<file path="src/rtl/ycbcr_pkg.sv">
// Shared constants for the BT.601 full-range colour-space converters (forward and inverse).
package ycbcr_pkg;

    localparam int unsigned FRAC_BITS_DEF = 10;
    localparam int unsigned CHROMA_OFFSET = 128;
    localparam int unsigned PIPE_LAT      = 4;

    // Coefficients in parts per million, scaled to fixed point by coef().
    localparam int unsigned RCR_PPM = 1402000;
    localparam int unsigned GCB_PPM = 344136;
    localparam int unsigned GCR_PPM = 714136;
    localparam int unsigned BCB_PPM = 1772000;

    localparam int unsigned YR_PPM  = 299000;
    localparam int unsigned YG_PPM  = 587000;
    localparam int unsigned YB_PPM  = 114000;
    localparam int unsigned CBR_PPM = 168736;
    localparam int unsigned CBG_PPM = 331264;
    localparam int unsigned CRG_PPM = 418688;
    localparam int unsigned CRB_PPM = 81312;
    localparam int unsigned HALF_PPM = 500000;

    // Round-to-nearest fixed-point coefficient: round(ppm * 2^k / 1e6).
    function automatic int unsigned coef(input int unsigned ppm, input int unsigned k);
        longint unsigned t;
        t = (longint'(ppm) << k) + 64'd500000;
        return int'(t / 64'd1000000);
    endfunction

    // Inverse (ycbcr -> rgb) coefficients at the default precision.
    localparam int unsigned C_RCR = coef(RCR_PPM, FRAC_BITS_DEF);
    localparam int unsigned C_GCB = coef(GCB_PPM, FRAC_BITS_DEF);
    localparam int unsigned C_GCR = coef(GCR_PPM, FRAC_BITS_DEF);
    localparam int unsigned C_BCB = coef(BCB_PPM, FRAC_BITS_DEF);

    // Forward (rgb -> ycbcr) coefficients at the default precision.
    localparam int unsigned C_YR  = coef(YR_PPM, FRAC_BITS_DEF);
    localparam int unsigned C_YG  = coef(YG_PPM, FRAC_BITS_DEF);
    localparam int unsigned C_YB  = coef(YB_PPM, FRAC_BITS_DEF);
    localparam int unsigned C_CBR = coef(CBR_PPM, FRAC_BITS_DEF);
    localparam int unsigned C_CBG = coef(CBG_PPM, FRAC_BITS_DEF);
    localparam int unsigned C_CRG = coef(CRG_PPM, FRAC_BITS_DEF);
    localparam int unsigned C_CRB = coef(CRB_PPM, FRAC_BITS_DEF);
    localparam int unsigned C_HALF = coef(HALF_PPM, FRAC_BITS_DEF);

endpackage

</file>
<file path="src/rtl/ycbcr_to_rgb_if.sv">
// Pixel and VGA-style control bundle into and out of the YCbCr -> RGB decoder.
interface ycbcr_to_rgb_if;

    logic [7:0] i_y_8b;
    logic [7:0] i_cb_8b;
    logic [7:0] i_cr_8b;
    logic       i_h_sync;
    logic       i_v_sync;
    logic       i_data_en;
    logic [7:0] o_r_8b;
    logic [7:0] o_g_8b;
    logic [7:0] o_b_8b;
    logic       o_h_sync;
    logic       o_v_sync;
    logic       o_data_en;

    // Upstream video source.
    modport master (
        output i_y_8b, i_cb_8b, i_cr_8b, i_h_sync, i_v_sync, i_data_en,
        input  o_r_8b, o_g_8b, o_b_8b, o_h_sync, o_v_sync, o_data_en
    );

    // The decoder itself.
    modport slave (
        input  i_y_8b, i_cb_8b, i_cr_8b, i_h_sync, i_v_sync, i_data_en,
        output o_r_8b, o_g_8b, o_b_8b, o_h_sync, o_v_sync, o_data_en
    );

endinterface

</file>
<file path="src/rtl/sync_delay.sv">
// Async-reset shift register; tap_o is one stage short of data_o so the consumer
// can act on a control bit in the same cycle it registers its own output.
module sync_delay #(
    parameter int unsigned DEPTH = 4,
    parameter int unsigned WIDTH = 1
) (
    input  logic             pixel_clk,
    input  logic             reset_n,
    input  logic [WIDTH-1:0] data_i,
    output logic [WIDTH-1:0] data_o,
    output logic [WIDTH-1:0] tap_o
);

    logic [DEPTH-1:0][WIDTH-1:0] stage_q;

    // Shift one stage per clock; stage 0 holds the newest sample.
    always_ff @(posedge pixel_clk or negedge reset_n) begin
        if (!reset_n) begin
            stage_q <= '0;
        end else begin
            stage_q <= {stage_q[DEPTH-2:0], data_i};
        end
    end

    assign data_o = stage_q[DEPTH-1];
    assign tap_o  = stage_q[DEPTH-2];

endmodule

</file>
<file path="src/rtl/ycbcr_to_rgb.sv">
// BT.601 full-range YCbCr 4:4:4 -> RGB, four-stage fixed-latency pipeline with
// sync/data_en carried alongside the pixel data.
module ycbcr_to_rgb
    import ycbcr_pkg::*;
#(
    parameter int unsigned FRAC_BITS  = FRAC_BITS_DEF,
    parameter bit          BLANK_ZERO = 1'b1
) (
    input logic            pixel_clk,
    input logic            reset_n,
    ycbcr_to_rgb_if.slave  bus
);

    // 8 integer bits + sign + headroom: worst-case |sum| stays below 2^(FRAC_BITS+9).
    localparam int unsigned W = FRAC_BITS + 11;

    localparam logic signed [W-1:0] K_RCR = W'(coef(RCR_PPM, FRAC_BITS));
    localparam logic signed [W-1:0] K_GCB = W'(coef(GCB_PPM, FRAC_BITS));
    localparam logic signed [W-1:0] K_GCR = W'(coef(GCR_PPM, FRAC_BITS));
    localparam logic signed [W-1:0] K_BCB = W'(coef(BCB_PPM, FRAC_BITS));
    localparam logic signed [W-1:0] RND   = W'(64'd1 << (FRAC_BITS - 1));
    localparam logic signed [8:0]   OFF9  = 9'(CHROMA_OFFSET);
    localparam logic signed [W-1:0] MAX8  = W'(255);

    // S1
    logic signed [W-1:0] yk1_q, yk1_d;
    logic signed [8:0]   dcb1_q, dcb1_d, dcr1_q, dcr1_d;
    // S2
    logic signed [W-1:0] yk2_q, yk2_d;
    logic signed [W-1:0] p_rcr_q, p_rcr_d, p_gcb_q, p_gcb_d, p_gcr_q, p_gcr_d, p_bcb_q, p_bcb_d;
    // S3
    logic signed [W-1:0] sum_r_q, sum_r_d, sum_g_q, sum_g_d, sum_b_q, sum_b_d;
    // S4
    logic [7:0] r_q, r_d, g_q, g_d, b_q, b_d;

    logic signed [W-1:0] dcb_w, dcr_w;
    logic [2:0] ctrl_out, ctrl_tap;

    // Saturate a signed integer to the 0..255 pixel range.
    function automatic logic [7:0] clamp8(input logic signed [W-1:0] v);
        if (v[W-1]) begin
            return 8'd0;
        end else if (v > MAX8) begin
            return 8'd255;
        end else begin
            return v[7:0];
        end
    endfunction

    // Control bits {h_sync, v_sync, data_en} travel in lock-step with the data.
    sync_delay #(
        .DEPTH (PIPE_LAT),
        .WIDTH (3)
    ) u_sync_delay (
        .pixel_clk (pixel_clk),
        .reset_n   (reset_n),
        .data_i    ({bus.i_h_sync, bus.i_v_sync, bus.i_data_en}),
        .data_o    (ctrl_out),
        .tap_o     (ctrl_tap)
    );

    // Next-state for every pipeline stage.
    always_comb begin
        yk1_d  = W'({bus.i_y_8b, {FRAC_BITS{1'b0}}});
        dcb1_d = $signed({1'b0, bus.i_cb_8b}) - OFF9;
        dcr1_d = $signed({1'b0, bus.i_cr_8b}) - OFF9;

        dcb_w   = $signed({{(W-9){dcb1_q[8]}}, dcb1_q});
        dcr_w   = $signed({{(W-9){dcr1_q[8]}}, dcr1_q});
        yk2_d   = yk1_q;
        p_rcr_d = dcr_w * K_RCR;
        p_gcb_d = dcb_w * K_GCB;
        p_gcr_d = dcr_w * K_GCR;
        p_bcb_d = dcb_w * K_BCB;

        sum_r_d = yk2_q + p_rcr_q + RND;
        sum_g_d = yk2_q - p_gcb_q - p_gcr_q + RND;
        sum_b_d = yk2_q + p_bcb_q + RND;

        r_d = clamp8(sum_r_q >>> FRAC_BITS);
        g_d = clamp8(sum_g_q >>> FRAC_BITS);
        b_d = clamp8(sum_b_q >>> FRAC_BITS);
        // ctrl_tap[0] is the data_en that will leave alongside this pixel.
        if (BLANK_ZERO && !ctrl_tap[0]) begin
            r_d = '0;
            g_d = '0;
            b_d = '0;
        end
    end

    // Pipeline registers, cleared asynchronously.
    always_ff @(posedge pixel_clk or negedge reset_n) begin
        if (!reset_n) begin
            yk1_q   <= '0;
            dcb1_q  <= '0;
            dcr1_q  <= '0;
            yk2_q   <= '0;
            p_rcr_q <= '0;
            p_gcb_q <= '0;
            p_gcr_q <= '0;
            p_bcb_q <= '0;
            sum_r_q <= '0;
            sum_g_q <= '0;
            sum_b_q <= '0;
            r_q     <= '0;
            g_q     <= '0;
            b_q     <= '0;
        end else begin
            yk1_q   <= yk1_d;
            dcb1_q  <= dcb1_d;
            dcr1_q  <= dcr1_d;
            yk2_q   <= yk2_d;
            p_rcr_q <= p_rcr_d;
            p_gcb_q <= p_gcb_d;
            p_gcr_q <= p_gcr_d;
            p_bcb_q <= p_bcb_d;
            sum_r_q <= sum_r_d;
            sum_g_q <= sum_g_d;
            sum_b_q <= sum_b_d;
            r_q     <= r_d;
            g_q     <= g_d;
            b_q     <= b_d;
        end
    end

    assign bus.o_r_8b    = r_q;
    assign bus.o_g_8b    = g_q;
    assign bus.o_b_8b    = b_q;
    assign bus.o_h_sync  = ctrl_out[2];
    assign bus.o_v_sync  = ctrl_out[1];
    assign bus.o_data_en = ctrl_out[0];

endmodule

</file>
<file path="src/flat_wrapper.sv">
// flat-port wrapper written by rule: the top's interface ports become plain ports
module ycbcr_to_rgb_flat import ycbcr_pkg::*;
#(
    parameter int unsigned FRAC_BITS  = FRAC_BITS_DEF,
    parameter bit          BLANK_ZERO = 1'b1
)
  (pixel_clk, reset_n, bus_i_y_8b, bus_i_cb_8b, bus_i_cr_8b, bus_i_h_sync, bus_i_v_sync, bus_i_data_en, bus_o_r_8b, bus_o_g_8b, bus_o_b_8b, bus_o_h_sync, bus_o_v_sync, bus_o_data_en);
  ycbcr_to_rgb_if bus_i ();
  input logic pixel_clk;
  input logic reset_n;
  input wire logic [$bits(bus_i.i_y_8b)-1:0] bus_i_y_8b;
  input wire logic [$bits(bus_i.i_cb_8b)-1:0] bus_i_cb_8b;
  input wire logic [$bits(bus_i.i_cr_8b)-1:0] bus_i_cr_8b;
  input wire logic [$bits(bus_i.i_h_sync)-1:0] bus_i_h_sync;
  input wire logic [$bits(bus_i.i_v_sync)-1:0] bus_i_v_sync;
  input wire logic [$bits(bus_i.i_data_en)-1:0] bus_i_data_en;
  output wire logic [$bits(bus_i.o_r_8b)-1:0] bus_o_r_8b;
  output wire logic [$bits(bus_i.o_g_8b)-1:0] bus_o_g_8b;
  output wire logic [$bits(bus_i.o_b_8b)-1:0] bus_o_b_8b;
  output wire logic [$bits(bus_i.o_h_sync)-1:0] bus_o_h_sync;
  output wire logic [$bits(bus_i.o_v_sync)-1:0] bus_o_v_sync;
  output wire logic [$bits(bus_i.o_data_en)-1:0] bus_o_data_en;
  assign bus_i.i_y_8b = bus_i_y_8b;
  assign bus_i.i_cb_8b = bus_i_cb_8b;
  assign bus_i.i_cr_8b = bus_i_cr_8b;
  assign bus_i.i_h_sync = bus_i_h_sync;
  assign bus_i.i_v_sync = bus_i_v_sync;
  assign bus_i.i_data_en = bus_i_data_en;
  assign bus_o_r_8b = bus_i.o_r_8b;
  assign bus_o_g_8b = bus_i.o_g_8b;
  assign bus_o_b_8b = bus_i.o_b_8b;
  assign bus_o_h_sync = bus_i.o_h_sync;
  assign bus_o_v_sync = bus_i.o_v_sync;
  assign bus_o_data_en = bus_i.o_data_en;
  ycbcr_to_rgb #(.FRAC_BITS(FRAC_BITS), .BLANK_ZERO(BLANK_ZERO)) u_core (.pixel_clk(pixel_clk), .reset_n(reset_n), .bus(bus_i));
endmodule
</file>
<file path="config.mk">
export PLATFORM = asap7
export DESIGN_NAME = ycbcr_to_rgb_flat
export DESIGN_NICKNAME = d
export VERILOG_FILES = /design/src/rtl/ycbcr_pkg.sv /design/src/rtl/ycbcr_to_rgb_if.sv /design/src/rtl/sync_delay.sv /design/src/rtl/ycbcr_to_rgb.sv /design/src/flat_wrapper.sv
export SDC_FILE = /design/constraint.sdc
export NUM_CORES = 1
export LEC_CHECK = 0
export ABC_AREA = 1
export BUFFER_PORTS_ARGS = -buffer_cell BUFx3_ASAP7_75t_R
export CORE_ASPECT_RATIO = 0.9
export CORE_MARGIN = 1.5
export CORE_UTILIZATION = 51
export CORNER = BC
export DETAILED_ROUTE_END_ITERATION = 10
export PLACE_DENSITY = 0.73
export SKIP_LAST_GASP = 1
export SLEW_MARGIN = 20
export SYNTH_ARGS = -nofsm -noshare
export SYNTH_HDL_FRONTEND = slang
export SYNTH_SLANG_ARGS = --single-unit
</file>
<file path="constraint.sdc">
# times in ps, capacitances in fF
create_clock -name pixel_clk -period 430 [get_ports pixel_clk]
set_input_delay 21.5 -clock pixel_clk [delete_from_list [all_inputs] [get_ports pixel_clk]]
set_output_delay 21.5 -clock pixel_clk [all_outputs]
set_load 2 [all_outputs]
</file>
==> summary.txt, run 1 <==
Worst min-delay path class: input pin to register
Num CTS Buffers: 17
DR vias: 10,100
Largest net degree at the start of global routing: 56
Worst Skew: 5.53 ps
Critical Path AT: 463 ps
Distinct cells, synth: 45
Clk Tree Root Cell: BUFx4
Detailed Place HPWL: 2.18 mm
Status: finished clean
Primary FF master, synth: DFFASRHQNx1
CTS tree: done
CTS sink count: 149
Post-Route Utilization: 0.632
Mean area per synthesized cell: 0.139 sq um
PwrDens: 16,200 nW/um^2
Simple-Gate Fraction of Synth Area: 0.171
Core Region: 316 sq um
Async SR Flop Fraction: 1.00
Critical path type: register to register
Syn Std Cell Area: 165 sq um
Synth area leader: DFFASRHQNx1
Reg clk slew, reported paths: 14 ps
Synth top area cells: DFFASRHQNx1 (34%), XOR2x2 (11%), FAx1 (8.1%)
CTS max path bufs: 2
Top-count cell post-synth: INVx1
Synth top cells by count: INVx1 (243), DFFASRHQNx1 (149), XOR2x2 (116)
Post-synth top area share: 0.343
Max cap viols: 0
Die Width: 21.9 um
Peak VDD IR: 7.27 mV
Clock latency on the worst-skew pair: 65 ps
Vias per inst: 5.89
Complex-gate fraction of the synthesized area: 0.149
Io pins: 56
Gr ovfl total: 0
Fill cells: 1,666
Synthesized instance count: 1,181
Die Span Y: 20.0 um
Hold Path Depth: 5
DRC violation total after the first TritonRoute iteration: 194
YS warnings: 1
Fraction of layout cells with a size suffix above 1: 0.364
Area grow syn2layout: 21.6%
Number of diodes: 0
#FFs+latches synth: 149
Req. time, crit path: 479 ps
Final min period: 414 ps
Worst reg2reg path depth: 14
Gr usage total: 0.0763
Pins Over Slew Limit: 0
Register area share after synthesis: 0.343
Final ANT Viol Nets: 0
Detailed Route WL: 2.63 mm
Initial Utilization: 0.520
Htree depth: 4
Rows: 62
Crit share post-route: 0.963
Full die area: 440 sq um
Routed length per placed instance: 1.53 um
Vias in the first global route: 9,695
Fmax achieved: 2410 MHz
DRC Markers: 0
Startpoint types: register
Gp weighted congestion: 0.580
DRT Pass-1 Iters: 4
First-pass GRT wire length: 4.49 mm
Post-synthesis adder-cell area fraction: 0.0918
Setup TNS: 0 ps
NumNets Final: 1,679
Setup crit end kind: register
Leak: 0.113 uW
Total power: 3240 uW
Largest family of logic cells by synthesized area: simple AND/OR/NAND/NOR gates
Measured slew at the worst slew-check pin: 127 ps
Hold Fails Final Rpt: 0
# setup viols final: 0
XOR/XNOR Fraction of Synth Area: 0.157
Max-slew headroom: 0.603
Critical path peak fanout: 5
Port bufs: 55
report_power, final:
| part | switching, uW | internal, uW | total [uW] |
|---|---|---|---|
| logic | 973 | 962 | 1940 |
| clock network | 240 | 263 | 504 |
| registers | 79.8 | 726 | 806 |
critical path, cell delays in order, from the launching register on:
cell and delay [ps]:
DFFASRHQNx1 58, XOR2x2 34, FAx1 48, FAx1 55, FAx1 47, BUFx3 19, XNOR2x2 22, OR2x2 18
INVx2 7, FAx1 20, INVx1 12, OAI21x1 8, AOI21x1 13, AOI21x1 11, XOR2x2 24
through the flow:
stage	setup slack (ps)	std cells	hold WS, ps	instance area [sq um]
after global routing	-1.28	1722	0.192	200
after global placement	7.24	1538	21.7	182
after detailed placement	1.42	1538	21.7	182
after floorplan	3.40	1329	4.60	171
final	15.7	1722	3.76	200
after CTS	3.54	1692	0.0285	197
sequential cells by signal, summed over array words and instances (netlist names), 8 cells and up:
| register | cells |
|---|---|
| u_core.bus.o_b_8b | 8 |
| u_core.yk1_q | 8 |
| u_core.bus.o_g_8b | 8 |
| u_core.sum_b_q | 11 |
| u_core.p_gcb_q | 9 |
| u_core.p_rcr_q | 9 |
| u_core.dcb1_q | 8 |
| u_core.sum_r_q | 11 |
| u_core.sum_g_q | 11 |
| u_core.p_gcr_q | 18 |
| u_core.dcr1_q | 8 |
| u_core.p_bcb_q | 12 |
| u_core.bus.o_r_8b | 8 |
| u_core.yk2_q | 8 |
final timing paths:
check,from,to,slack (ps)
min in group asynchronous,reset_n,u_core.bus.o_r_8b[7]$_DFF_PN0_,7
hold reg to reg,u_core.yk1_q[15]$_DFF_PN0_,u_core.yk2_q[15]$_DFF_PN0_,24
setup / recovery,u_core.dcr1_q[1]$_DFF_PN0_,u_core.p_rcr_q[15]$_DFF_PN0_,16
hold / removal,bus_i_cb_8b[6],u_core.dcb1_q[6]$_DFF_PN0_,4
max in group asynchronous,reset_n,u_core.dcb1_q[5]$_DFF_PN0_,327
setup reg to reg,u_core.dcr1_q[1]$_DFF_PN0_,u_core.p_rcr_q[15]$_DFF_PN0_,16
cells in the final DEF, fill, tap and decap left out, types with 20 or more instances in the layout:
cell,synthesis,final
NOR2x1,98,96
XOR2x2,116,116
DFFASRHQNx1,149,149
BUFx3,1,127
AOI21x1,67,67
XNOR2x2,27,27
OAI21x1,67,67
BUFx2,3,125
NAND2x2,19,20
FAx1,65,65
INVx1,243,239
OA21x2,39,39
NAND2x1,99,98
AO21x1,29,29
TIEHIx1,1,149
AND2x2,32,31
logic make-up after synthesis:
logic type                 Yosys count
xor gates and xnor gates           160
and+or+nand+nor                    291
other                                1
adders and majority gates           79
AOI/OAI and AO/OA                  220
buffers and inverters              281
DFF                                149
what timing repair did:
action,4_1_cts,5_1_grt
endpoints found under the hold margin,98,5
cloned,0,0
pin swaps,2,13
resized for setup,0,6
setup endpoints to repair,2,5
setup buffers,2,26
hold buffers,120,5
cell type report:
cell class | instances | area, sq um | share of cell area
multi-input combinational | 750 | 94.0 | 0.470
sequential | 149 | 56.5 | 0.282
timing repair buffer | 255 | 20.7 | 0.103
inverter | 263 | 12.0 | 0.0600
tie | 149 | 6.52 | 0.0326
tap | 124 | 3.62 | 0.0181
clock buffer | 18 | 3.60 | 0.0180
clock inverter | 14 | 3.21 | 0.0160
metal layers:
metal	vias to the layer above	track usage	wire [um]
M3	422	0.161	1380
M1	4066	-	-
M2	5599	0.177	1010
M4	52	0.0179	182
M6	0	0	0
M7	-	0	0
M5	0	0.0155	57
Note: power is estimated with default switching activity, not from simulation.
==> run 2, diff against run 1 <==
RECOVER_POWER = 50   (was not set)
==> summary.txt, run 2 (synthesis gave the netlist of run 1 again) <==
Status: finished clean
# setup viols final: 0
Peak VDD IR: 7.27 mV
Crit share post-route: 0.963
Placed instance count: 1,538
DRC violation total after the first TritonRoute iteration: 188
M4 routed WL: 183 um
Cell mode on critical path: FAx1
Io pins: 56
Comb power frac: 0.596
Gp weighted congestion: 0.580
Gr ovfl total: 0
Vias per inst: 5.89
Port bufs: 55
DR vias: 10,100
Htree depth: 4
DRC Markers: 0
Max-slew headroom: 0.381
Total power: 3240 uW
Die Width: 21.9 um
Worst Skew: 5.52 ps
Largest regs: u_core.p_gcr_q (18), u_core.p_bcb_q (12)
Routed length per placed instance: 1.53 um
CTS tree: done
Largest net degree at the start of global routing: 56
CTS sink count: 149
WL M2: 1.01 mm
CTS max path bufs: 2
Switching part of the total: 0.399
Num CTS Buffers: 17
DRT Pass-1 Iters: 4
Clock power frac: 0.155
Register with the most flip-flops: u_core.p_gcr_q
Critical path type: register to register
Critical Path Max Stage Delay: 58 ps
Post-Route Utilization: 0.631
Worst min-delay path class: input pin to register
Setup crit end kind: register
Hold Fails Final Rpt: 0
Pre-CTS setup slack: 1.42 ps
Flop pwr share: 0.249
Fill cells: 1,687
Fmax achieved: 2410 MHz
Vias in the first global route: 9,695
Most frequent cells in the layout: INVx1 (239), BUFx2 (155), DFFASRHQNx1 (149), TIEHIx1 (149), XOR2x2 (116)
Leak: 0.113 uW
Final min period: 414 ps
Clk Tree Root Cell: BUFx4
Most common cell after layout, fill and taps aside: INVx1
NumNets Final: 1,679
Measured slew at the worst slew-check pin: 198 ps
Detailed Place HPWL: 2.18 mm
Detailed Route WL: 2.63 mm
Final WS setup: 15.8 ps
Setup TNS: 0 ps
Die Span Y: 20.0 um
Pins Over Slew Limit: 0
Startpoint types: register
P_sw: 1290 uW
Worst reg2reg path depth: 14
PwrDens: 16,200 nW/um^2
Critical Path, Cell by Cell: XOR2x2 -> FAx1 -> FAx1 -> FAx1 -> BUFx3 -> XNOR2x2 -> OR2x2 -> INVx2 -> FAx1 -> INVx1 -> OAI21x1 -> AOI21x1 -> AOI21x1 -> XOR2x2
Final ANT Viol Nets: 0
Max FFs per register: 18
Req. time, crit path: 479 ps
Full die area: 440 sq um
Rows: 62
Fraction of layout cells with a size suffix above 1: 0.364
M3 routed WL: 1.38 mm
Critical Path AT: 463 ps
Layout Cells excl Fill: 1,722
Core Region: 316 sq um
Pint: 1950 uW
Number of diodes: 0
Reg clk slew, reported paths: 14 ps
Gr usage total: 0.0763
First-pass GRT wire length: 4.49 mm
Max cap viols: 0
Critical path peak fanout: 5
Hold Path Depth: 5
Area grow syn2layout: 21.3%
Initial Utilization: 0.520
Slowest cell on the critical path: DFFASRHQNx1
Clock latency on the worst-skew pair: 65 ps
==> run 2: power groups by stage <==
| stage | Sequential, uW | Clock, uW | Combinational [uW] |
|---|---|---|---|
| floorplan | 808 | 0 | 1690 |
| global placement | 819 | 0 | 1870 |
| detailed placement | 820 | 0 | 1890 |
| CTS | 808 | 512 | 1930 |
| global route | 814 | 528 | 2030 |
| finish | 806 | 504 | 1930 |
==> run 2: per-layer routing <==
layer,vias up,part of all wire,GRT usage
M3,404,0.52,0.161
M4,52,0.070,0.0179
M7,-,0,0
M2,5612,0.38,0.177
M5,0,0.022,0.0155
M6,0,0,0
M1,4066,-,-
==> run 2: cell type report <==
type                            instances  area, sq um  share of cell area
Clock buffer                           18         3.60              0.0180
Multi-Input combinational cell        750         94.0               0.471
Tie cell                              149         6.52              0.0327
Sequential cell                       149         56.5               0.283
Timing Repair Buffer                  255         20.2               0.101
Tap cell                              124         3.62              0.0181
Inverter                              263         12.0              0.0602
Clock inverter                         14         3.21              0.0161
==> run 2: worst paths after layout <==
kind	from	endpoint	slack, ps
worst min-delay path	bus_i_cb_8b[5]	u_core.dcb1_q[5]$_DFF_PN0_	4
max in group asynchronous	reset_n	u_core.dcb1_q[7]$_DFF_PN0_	258
min in group asynchronous	reset_n	u_core.bus.o_r_8b[7]$_DFF_PN0_	23
worst min register to register	u_core.yk1_q[15]$_DFF_PN0_	u_core.yk2_q[15]$_DFF_PN0_	24
worst max register to register	u_core.dcr1_q[1]$_DFF_PN0_	u_core.p_rcr_q[15]$_DFF_PN0_	16
worst max-delay path	u_core.dcr1_q[1]$_DFF_PN0_	u_core.p_rcr_q[15]$_DFF_PN0_	16
==> run 2: worst max-delay path: cells and delay by family, from the launching register on <==
| family | cells | cell delay, ps |
|---|---|---|
| flip-flops | 1 | 58 |
| buffers and inverters | 3 | 38 |
| AO/OA/AOI/OAI | 3 | 31 |
| adder cells (fa/ha/maj) | 4 | 171 |
| AND/OR/NAND/NOR | 1 | 18 |
| XOR/XNOR | 3 | 81 |
==> run 2: stage by stage <==
| step | hold WS, ps | cell area, sq um |
|---|---|---|
| floorplan | 4.60 | 171 |
| global placement | 21.7 | 182 |
| detailed placement | 21.7 | 182 |
| CTS | 0.0285 | 197 |
| global route | 0.977 | 200 |
| finish | 4.45 | 200 |
==> run 2: repair_timing <==
item | in CTS | in global routing
setup buffers | 2 | 26
hold buffers | 120 | 5
endpoints found under the hold margin | 98 | 5
endpoints found under the setup margin | 2 | 5
pin swaps | 2 | 13
gates resized for setup | 0 | 6
